File: config.mk
export PLATFORM = ihp-sg13g2
export DESIGN_NAME = an_scan_ctrl
export DESIGN_NICKNAME = d
export VERILOG_FILES = /design/src/rtl/an_scan_ctrl.sv
export SDC_FILE = /design/constraint.sdc
export NUM_CORES = 1
export LEC_CHECK = 0
export BUFFER_PORTS_ARGS = -buffer_cell sg13g2_buf_2
export CORE_AREA = 18 18 181 184
export DETAILED_ROUTE_END_ITERATION = 10
export DIE_AREA = 0 0 199 202
export PLACE_DENSITY = 0.44
export SETUP_SLACK_MARGIN = 0.1
export SYNTH_ARGS = -nofsm -noshare
export SYNTH_HDL_FRONTEND = slang
export SYNTH_SLANG_ARGS = --single-unit
File: constraint.sdc
create_clock -name i_clk -period 1.4 [get_ports i_clk]
set_input_delay 0.07 -clock i_clk [delete_from_list [all_inputs] [get_ports i_clk]]
set_output_delay 0.07 -clock i_clk [all_outputs]
set_load 0.01 [all_outputs]
File: src/rtl/an_scan_ctrl.sv
// Scan scheduler for a 4-digit multiplexed 7-segment display: per-slot blanking guard,
// per-digit enable mask, global PWM brightness and frame-boundary commit of double-buffered data.
module an_scan_ctrl #(
  parameter int SLOT_CYCLES  = 250000,
  parameter int BLANK_CYCLES = 2500
) (
  input  logic        i_clk,
  input  logic        i_rst_n,
  input  logic        i_load,
  input  logic [15:0] i_digit_data,
  input  logic [3:0]  i_en_in,
  input  logic [3:0]  i_bright_in,
  output logic        o_load_pending,
  output logic        o_frame_done,
  output logic [1:0]  o_sel,
  output logic [3:0]  o_an,
  output logic [3:0]  o_code
);

  localparam int CW = (SLOT_CYCLES > 1) ? $clog2(SLOT_CYCLES) : 1;

  typedef logic [CW-1:0] slot_t;

  localparam slot_t SLOT_LAST = slot_t'(SLOT_CYCLES - 1);
  localparam slot_t BLANK_END = slot_t'(BLANK_CYCLES);

  typedef enum logic {
    PH_BLANK,
    PH_ON
  } phase_e;

  typedef struct packed {
    logic [15:0] data;
    logic [3:0]  en;
    logic [3:0]  bright;
  } disp_t;

  localparam disp_t DISP_RST = '{data: 16'h0000, en: 4'hF, bright: 4'hF};

  slot_t      r_slot_cnt;
  logic [1:0] r_sel;
  logic [3:0] r_pwm_cnt;
  logic       r_pending;
  logic       r_wrap;
  disp_t      r_stage;
  disp_t      r_active;

  logic       w_slot_last;
  logic       w_boundary;
  phase_e     w_phase;
  logic [3:0] w_an_next;
  logic [3:0] w_code_next;
  disp_t      w_load_val;

  assign w_slot_last = (r_slot_cnt == SLOT_LAST);
  assign w_boundary  = w_slot_last && (r_sel == 2'd3);
  assign w_phase     = (r_slot_cnt < BLANK_END) ? PH_BLANK : PH_ON;
  assign w_load_val  = '{data: i_digit_data, en: i_en_in, bright: i_bright_in};

  // NOTE: sequential state is updated with non-blocking assignments so every
  // register samples the pre-edge values of the others, independent of block order.
  always_ff @(posedge i_clk or negedge i_rst_n) begin
    if (!i_rst_n) begin
      r_slot_cnt <= '0;
      r_sel      <= 2'd0;
      r_pwm_cnt  <= 4'd0;
    end else begin
      r_pwm_cnt <= r_pwm_cnt + 4'd1;
      if (w_slot_last) begin
        r_slot_cnt <= '0;
        r_sel      <= r_sel + 2'd1;
      end else begin
        r_slot_cnt <= r_slot_cnt + slot_t'(1);
      end
    end
  end

  // Commit reads the old staging value, so a load on the boundary cycle waits a frame.
  always_ff @(posedge i_clk or negedge i_rst_n) begin
    if (!i_rst_n) begin
      r_stage   <= DISP_RST;
      r_active  <= DISP_RST;
      r_pending <= 1'b0;
    end else begin
      if (w_boundary && r_pending) begin
        r_active <= r_stage;
      end
      if (i_load) begin
        r_stage   <= w_load_val;
        r_pending <= 1'b1;
      end else if (w_boundary) begin
        r_pending <= 1'b0;
      end
    end
  end

  // NOTE: every always_comb output gets a default first, so no path leaves it
  // unassigned and no latch is inferred.
  always_comb begin
    w_an_next   = 4'hF;
    w_code_next = r_active.data[{r_sel, 2'b00} +: 4];
    if (w_phase == PH_ON && r_active.en[r_sel] && (r_pwm_cnt <= r_active.bright)) begin
      w_an_next[r_sel] = 1'b0;
    end
  end

  // Output stage: everything visible in cycle n+1 comes from the counters of cycle n;
  // frame_done is delayed one more cycle so it lines up with o_sel showing digit 0.
  always_ff @(posedge i_clk or negedge i_rst_n) begin
    if (!i_rst_n) begin
      o_an         <= 4'hF;
      o_code       <= 4'h0;
      o_sel        <= 2'd0;
      r_wrap       <= 1'b0;
      o_frame_done <= 1'b0;
    end else begin
      o_an         <= w_an_next;
      o_code       <= w_code_next;
      o_sel        <= r_sel;
      r_wrap       <= w_boundary;
      o_frame_done <= r_wrap;
    end
  end

  assign o_load_pending = r_pending;

endmodule

==> flow_summary.ini, run 1 <==
[routing]
drtIter0Drc = 75
vias = 2357
ant_nets = 0
route.detailed.drc = 0
drt_wl_total_mm = 10.7
via_per_inst = 5.73
drt-wirelength-per-cell_um = 25.9
firstDrtPassIters = 4

[logic_synthesis]
ys_warn_count = 1
synth_comb_area_leader = multiplexers
netlist_area_mm2 = 0.00650
synth_top_cell_by_area = dfrbpq_1
synth_seq_area_share_pct = 64.0
synth.avg_cell_area_um2 = 23.6
ys_seq_elements = 85
synth_top_area_share_pct = 64.0
synth-xor-area-share_pct = 4.02
yosys.area_share.simple_pct = 11.1
synth_compound_area_share_pct = 1.48
synthDistinctLibCells = 26
synthTopCellsByArea = dfrbpq_1 64%, mux2_1 12%, xnor2_1 2.9%
synth_mux_area_share_pct = 15.8
synth_flop_cell = dfrbpq_1
synth_nets = 302
syn_inst = 275

[worst_setup_path]
worstPathRequired_ps = 1580
r2r_setup_slack_ps = 170
max_stage_delay_ps = 200
worstPathCellList = nor2b_2 -> nand4_1 -> nor4_2 -> buf_8 -> buf_2 -> mux2_1
critPathSlowestCell = dfrbpq_2
cp_max_fo = 8
critical_path_class = register to register
endpoint = r_active[23]
critPathLaunch = r_slot_cnt[7]
reg2regPathDepth = 6
endpoint_kind = register
start_kind = register
worstReg2RegStart = r_slot_cnt[7]
r2r_end = r_active[23]
cp.arrival_ps = 1410

[pwr]
p_per_area_mw_per_mm2 = 718
power.leakage_nw = 1180
switching_share_pct = 14.4
power.total_mw = 6.07
seqPwrFrac_pct = 55.2
switchingPower_mw = 0.872
p_clk_share_pct = 42.0
peakVddDrop_v = 0.0143
power_frac_comb_pct = 2.8
internal_power_mw = 5.20

[cells_and_area]
final_cell_mix = 78 x dfrbpq_1, 48 x buf_1, 44 x mux2_1
nets = 425
postLayoutCellArea_mm2 = 0.00846
regArea_mm2 = 0.00418
n_fill_cell = 1702
drive_gt1_share_pct = 19.7
final_common_cell = dfrbpq_1
multi_input_area_mm2 = 0.00214
n_antenna_cell = 0
syn_to_final_growth_pct = 30.0

[floorplan]
dieArea_mm2 = 0.0402
n_tap_cell = 0
die_y_um = 202
io_pins = 39
die_w_um = 199
start_util_pct = 24.6
fp-row-count = 43
coreArea_mm2 = 0.0264

[global_route]
grt_max_degree = 17
grt_pass1_vias = 2550
grt_pass1_wl_mm = 16.8
antenna_found_initial = 0
grt_remaining_overflow = 0
grt_usage_pct = 3.71

[sta]
post-route-period-util_pct = 87.7
finalHoldViolCount = 0
slew_headroom_pct = 90.3
worst_pin_slew_ps = 244
drv_fanout = 1
drv_slew = 0
rsz0062_at_grt = true
period_minus_slack_ps = 1230
timing.fmax_mhz = 815
fin_skew_ps = 21.8
setup_viol_count_final = 0
setup_tns_ps = 0

[clock_tree]
cts.clk_slew.worst_paths_ps = 30
cts_tree = built
cts_sinks = 85
clk_latency_ps = 300
cts_max_path_buffers = 2
htreeDepth = 4
cts_buffers = 17
clockRootBuffer = buf_8

[run_status]
violations = fanout limit
status = complete, but fails checks

[placement]
place_hpwl_mm = 7.73
place_area_mm2 = 0.00707
routabilityCongestion = 0.471
io_buffers = 38

[min_path]
hp-class = input pin to register

[flow_run]
drv_cap = 0
## synthesized netlist by cell type (3+ instances only)
cell type / n
a21oi_1: 5
and2_1: 5
buf_1: 7
dfrbpq_1: 85
inv_1: 22
mux2_1: 44
mux2_2: 4
mux4_1: 4
nand2_1: 11
nand3_1: 9
nand4_1: 6
nor2_1: 21
nor2b_2: 3
nor3_1: 5
nor4_1: 10
o21ai_1: 4
xnor2_1: 13
xor2_1: 5
## cell type report
| type | count | area share (%) |
|---|---|---|
| Clock inverter | 11 | 0.708 |
| Timing Repair Buffer | 114 | 13.9 |
| Clock buffer | 21 | 9.21 |
| Sequential cell | 85 | 49.4 |
| Multi-Input combinational cell | 158 | 25.3 |
| Inverter | 22 | 1.42 |
## sequential cells by signal (all words and copies together) (netlist names)
register and cells:
r_pwm_cnt 4, o_frame_done 1, r_active 24, o_code 4
o_load_pending 1, r_stage 24, o_sel 2, r_sel 2
r_wrap 1, o_an 4, r_slot_cnt 18
## cells by family after synthesis
group	Yosys count
multiplexers	52
flip-flops	85
AO/OA/AOI/OAI	10
XOR/XNOR	18
buffers and inverters	32
AND/OR/NAND/NOR	78
## how the worst min path moves through the flow
stage | slack [ps] | startpoint | cells past startpoint | endpoint
after CTS | 60 | i_load | 2 | r_stage[2]
after detailed placement | 180 | r_wrap | 0 | o_frame_done
after global placement | 190 | r_wrap | 0 | o_frame_done
after floorplan | 170 | i_rst_n | 0 | o_an[0]
after global routing | 70 | i_rst_n | 2 | r_slot_cnt[15]
final | 80 | i_load | 2 | r_stage[2]
## critical path, delay by kind of cell (launching register included)
family	cells	cell delay, ps
muxes	1	180
and+or+nand+nor	3	470
DFF	1	200
buffers and inverters	2	260
## power groups by stage
stage | registers, mW | logic, mW | clock network, mW
detailed placement | 3.38 | 0.135 | 0
global route | 3.35 | 0.189 | 2.70
CTS | 3.35 | 0.176 | 2.60
finish | 3.35 | 0.172 | 2.55
global placement | 3.38 | 0.132 | 0
floorplan | 3.37 | 0.0538 | 0
## routing by layer
metal / track usage (%) / vias to the layer above / part of all wire, % / wire, µm
Metal1: - / 1281 / - / -
Metal4: 0 / 0 / 1.4 / 149
Metal3: 6.17 / 28 / 45 / 4770
Metal5: 0 / - / 0 / 0
Metal2: 8.94 / 1048 / 54 / 5730
## repair_timing
action / 4_1_cts / 5_1_grt
gates cloned: 0 / 0
endpoints found under the hold margin: 24 / 0
gates resized for setup: 1 / 9
hold buffers: 24 / 0
pin swaps: 1 / 1
setup buffers: 1 / 12
endpoints found under the setup margin: 15 / 26
## through the flow
step,setup slack [ps],hold slack (ps),std cells,utilization [%]
floorplan,66.9,167,275,-
global placement,31.3,188,341,26.7
detailed placement,32.9,184,342,26.7
CTS,122,57.7,399,31.5
global route,60.8,66.5,411,32.0
finish,172,76.6,411,32.0
(Power assumes the default switching activity.)
==> inputs of run 2 (changes only) <==
- CTS_BUF_LIST: unset -> sg13g2_buf_4 sg13g2_buf_8
- SETUP_SLACK_MARGIN: 0.1 -> 0.2
==> run 2 against run 1 <==
The run still ends with fanout limit unresolved; hold slack worse by 44 ps; cell area is 6.0% lower; sequential share of layout area is 3.1 points higher; critical path type unchanged; global-route usage is 0.060 points lower; count of clock-buffer cells in the layout is 4 lower.
==> flow_summary.ini, run 2 (synthesized netlist as in run 1, its figures left out) <==
[worst_setup_path]
cp.arrival_ps = 1310
start_kind = register
reg2regPathDepth = 6
critical_path_class = register to register
max_stage_delay_ps = 210
critPathSlowestCell = dfrbpq_2
cp_max_fo = 6
endpoint_kind = register
worstPathCellList = nor2b_2 -> nand4_1 -> nor4_2 -> buf_8 -> buf_2 -> mux2_2
worstPathRequired_ps = 1510

[sta]
setup_viol_count_final = 0
rsz0062_at_grt = true
finalHoldViolCount = 0
setup_tns_ps = 0
drv_fanout = 1
worst_pin_slew_ps = 248
post-route-period-util_pct = 86.0
final.setup.worst_slack_ps = 196
slew_headroom_pct = 90.1
period_minus_slack_ps = 1200
timing.fmax_mhz = 831
fin_skew_ps = 12.2
drv_slew = 0

[routing]
drtIter0Drc = 79
drt-wirelength-per-cell_um = 27.0
drt_wl_total_mm = 10.7
vias = 2304
route.detailed.drc = 0
firstDrtPassIters = 4
ant_nets = 0
via_per_inst = 5.82

[clock_tree]
cts_tree = built
cts_max_path_buffers = 2
cts_buffers = 17
clockRootBuffer = buf_8
clk_latency_ps = 230
cts.clk_slew.worst_paths_ps = 30
htreeDepth = 4
cts_sinks = 85

[global_route]
grt_usage_pct = 3.65
antenna_found_initial = 0
grt_pass1_wl_mm = 16.4
grt_max_degree = 17
grt_pass1_vias = 2452
grt_remaining_overflow = 0

[placement]
place_hpwl_mm = 7.73
io_buffers = 38
routabilityCongestion = 0.471
place_ws_ps = 32.9

[cells_and_area]
syn_to_final_growth_pct = 22.2
drive_gt1_share_pct = 23.7
nets = 410
n_antenna_cell = 0
final_common_cell = dfrbpq_1
reg_top3 = r_active: 24 flops, r_stage: 24 flops, r_slot_cnt: 18 flops
final_cell_mix = 78 x dfrbpq_1, 47 x buf_2, 44 x mux2_1

[pwr]
power.leakage_nw = 1200
peakVddDrop_v = 0.00337
p_per_area_mw_per_mm2 = 637

[floorplan]
die_y_um = 202
dieArea_mm2 = 0.0402
fp-row-count = 43
coreArea_mm2 = 0.0264
io_pins = 39
start_util_pct = 24.6
n_tap_cell = 0
die_w_um = 199

[flow_run]
drv_cap = 0

[run_status]
violations = fanout limit
status = complete, but fails checks

[min_path]
hp-class = input pin to register
hold_depth = 2
==> run 2: changes by cell type in the layout (fill, tap and decap cells not counted), moves of 2 or more <==
| cell | change |
|---|---|
| buf_4 | -2 |
| buf_1 | -10 |
| buf_2 | +7 |
| inv_1 | +4 |
| buf_16 | -15 |
| nor4_2 | +3 |
| dlygate4sd3_1 | -17 |
| buf_8 | +18 |
| nor4_1 | -3 |
==> run 2: stage by stage <==
step	util [%]	power (mW)	instances	hold slack, ps	instance area [µm²]
after floorplan	-	3.43	275	167	6510
after global placement	26.7	3.51	341	188	7070
after detailed placement	26.7	3.51	342	184	7070
after CTS	28.9	5.09	377	12.1	7640
after global routing	30.1	5.21	396	1.03	7950
final	30.1	5.06	396	32.2	7950
==> run 2: report_power, final <==
part / internal, mW / switching, mW
combinational: 0.0827 / 0.0610
sequential: 3.33 / 0.0223
clock: 0.916 / 0.650
total: 4.33 / 0.733
==> run 2: worst paths after layout <==
path                                  startpoint        endpoint  slack (ps)
worst max-delay path              r_slot_cnt[12]     r_active[4]         200
worst min-delay path            i_digit_data[12]     r_stage[20]          30
worst max register to register    r_slot_cnt[12]     r_active[4]         200
worst min register to register            r_wrap    o_frame_done         190
max in group asynchronous                i_rst_n  r_slot_cnt[10]         770
min in group asynchronous                i_rst_n  r_slot_cnt[15]         160
==> run 2: area by class of cell <==
| cell class | instances | area (µm²) |
|---|---|---|
| Fill cell | 1748 | 18500 |
| Sequential cell | 85 | 4180 |
| Multi-Input combinational cell | 158 | 2180 |
| Timing Repair Buffer | 99 | 985 |
| Clock buffer | 17 | 401 |
| Inverter | 22 | 120 |
| Clock inverter | 15 | 81.6 |
==> run 2: layer usage <==
| metal | wire [µm] | track usage [%] |
|---|---|---|
| Metal4 | 43 | 0.0430 |
| Metal3 | 4780 | 6.15 |
| Metal2 | 5870 | 8.65 |
| Metal5 | 0 | 0 |
==> run 2: repair_timing <==
| action | CTS | global route |
|---|---|---|
| hold endpoints to repair | 0 | 7 |
| setup buffers | 3 | 12 |
| resized for setup | 8 | 19 |
| setup endpoints to repair | 32 | 40 |
| pin swaps | 2 | 5 |
| hold buffers | 0 | 7 |
==> run 2: worst max-delay path, delay by kind of cell (launching register included) <==
kind | cells | cell delay (ps)
AND/OR/NAND/NOR | 3 | 490
buffers and inverters | 2 | 210
flip-flops | 1 | 210
multiplexers | 1 | 170
==> inputs of run 3 (changes only) <==
- CORE_AREA: 18 18 181 184 -> 18 18 130 133
- DIE_AREA: 0 0 199 202 -> 0 0 148 151
- PLACE_DENSITY: 0.44 -> 0.8
==> run 3 against run 2 <==
The flow still finishes with violations (fanout limit); count of clock-buffer cells in the layout stayed put; clock power shrank 3%; combinational power grew 19%; via count rose by 5.1%; sequential power about the same; routed wire length is 4.5% lower; power down 0.21%; critical path depth up 1; non-clock buffer count rose by 19; global-route usage rose by 2.9 points; hold slack worse by 5.6 ps; critical path type unchanged.
==> flow_summary.ini, run 3 (synthesized netlist as in run 1, its figures left out) <==
[min_path]
min_to = r_stage[9]
worstHoldStart = i_load
hold_depth = 2
hp-class = input pin to register

[pwr]
power.total_mw = 5.05
p_clk_share_pct = 30.2
p_per_area_mw_per_mm2 = 611
power_frac_comb_pct = 3.4
peakVddDrop_v = 0.00552
internal_power_mw = 4.32
switching_share_pct = 14.3
seqPwrFrac_pct = 66.4
switchingPower_mw = 0.724
power.leakage_nw = 342

[worst_setup_path]
r2r_end = r_active[23]
crit_top_cell = buf_2
cp.arrival_ps = 1420
worstPathRequired_ps = 1620
endpoint_kind = register
r2r_setup_slack_ps = 200
critical_path_class = register to register
critPathSlowestCell = dfrbpq_2
reg2regPathDepth = 7
start_kind = register
critPathLaunch = r_slot_cnt[17]
worstReg2RegStart = r_slot_cnt[17]
cp_max_fo = 8
worstPathCellList = nor2b_2 -> nand4_1 -> nor4_2 -> buf_2 -> buf_2 -> buf_8 -> mux2_1
max_stage_delay_ps = 200

[floorplan]
dieArea_mm2 = 0.0223
n_tap_cell = 0
coreArea_mm2 = 0.0126
die_y_um = 151
fp-row-count = 30
start_util_pct = 51.5
die_w_um = 148
io_pins = 39

[sta]
drv_slew = 0
post-route-period-util_pct = 85.9
period_minus_slack_ps = 1200
fin_skew_ps = 5.35
setup_viol_count_final = 0
slew_headroom_pct = 89.5
worst_pin_slew_ps = 263
drv_fanout = 1
finalHoldViolCount = 0
timing.fmax_mhz = 831
rsz0062_at_grt = true
setup_tns_ps = 0

[routing]
drt-wirelength-per-cell_um = 24.6
route.detailed.drc = 0
ant_nets = 0
vias = 2422
firstDrtPassIters = 4
via_per_inst = 5.84
drtIter0Drc = 164
drt_wl_total_mm = 10.2

[cells_and_area]
nets = 429
final_common_cell = dfrbpq_1
final_cell_mix = 68 x dfrbpq_1, 47 x buf_2, 44 x mux2_1
reg_top3 = r_active: 24 flops, r_stage: 24 flops, r_slot_cnt: 18 flops
syn_to_final_growth_pct = 27.2
regArea_mm2 = 0.00419
n_fill_cell = 548
n_antenna_cell = 0
drive_gt1_share_pct = 24.8
multi_input_area_mm2 = 0.00217

[placement]
place_hpwl_mm = 6.79
routabilityCongestion = 0.476
io_buffers = 38

[run_status]
violations = fanout limit
status = complete, but fails checks

[clock_tree]
htreeDepth = 4
cts_max_path_buffers = 2
cts_buffers = 17
cts.clk_slew.worst_paths_ps = 30
cts_sinks = 85
clk_latency_ps = 330
clockRootBuffer = buf_4
cts_tree = built

[global_route]
grt_pass1_wl_mm = 16.5
grt_usage_pct = 6.53
grt_max_degree = 17
grt_pass1_vias = 2581
grt_remaining_overflow = 0
antenna_found_initial = 0

[flow_run]
drv_cap = 0
==> run 3: worst max path at each step <==
| stage | end |
|---|---|
| 6_report | r_active[23] |
| 4_1_cts | r_active[1] |
| 2_1_floorplan | r_active[10] |
| 3_3_place_gp | r_slot_cnt[15] |
| 5_1_grt | r_active[4] |
| 3_5_place_dp | r_slot_cnt[15] |
==> run 3: per-stage QoR <==
| step | cell area, µm² | hold WS, ps | setup slack [ps] | util, % | cells |
|---|---|---|---|---|---|
| after global placement | 7010 | 195 | 97.9 | 55.5 | 337 |
| final | 8270 | 26.6 | 197 | 65.5 | 415 |
| after floorplan | 6510 | 167 | 66.9 | - | 275 |
| after global routing | 8270 | 13.4 | 172 | 65.5 | 415 |
| after detailed placement | 7010 | 190 | 39.0 | 55.5 | 337 |
| after CTS | 8040 | 21.0 | 176 | 63.6 | 402 |
==> run 3: layout make-up <==
cell class	instances	area share, %
sequential	85	50.7
multi-input combinational	158	26.3
timing repair buffer	118	15.8
clock buffer	17	4.74
inverter	22	1.45
clock inverter	15	0.987
==> run 3: power groups by stage <==
stage                     sequential, mW  clock [mW]  combinational (mW)
after floorplan                     3.37           0              0.0538
after global placement              3.38           0               0.121
after detailed placement            3.38           0               0.124
after CTS                           3.35        1.55               0.168
after global routing                3.35        1.67               0.186
final                               3.35        1.53               0.171
==> run 3: critical path: cells and delay by family, from the launching register on <==
kind                   cells  cell delay, ps
buffers and inverters      3             310
flip-flops                 1             200
multiplexers               1             160
AND/OR/NAND/NOR            3             410
==> run 3: what timing repair did <==
action	4_1_cts	5_1_grt
hold endpoints to repair	26	0
setup buffers	8	13
hold buffers	25	0
pin swaps	2	7
endpoints found under the setup margin	25	41
gates resized for setup	11	26
==> run 3: per-layer routing <==
layer	global-route usage (%)	wire, µm
Metal2	17.5	5750
Metal4	0.171	315
Metal5	0	0
Metal3	9.50	4140
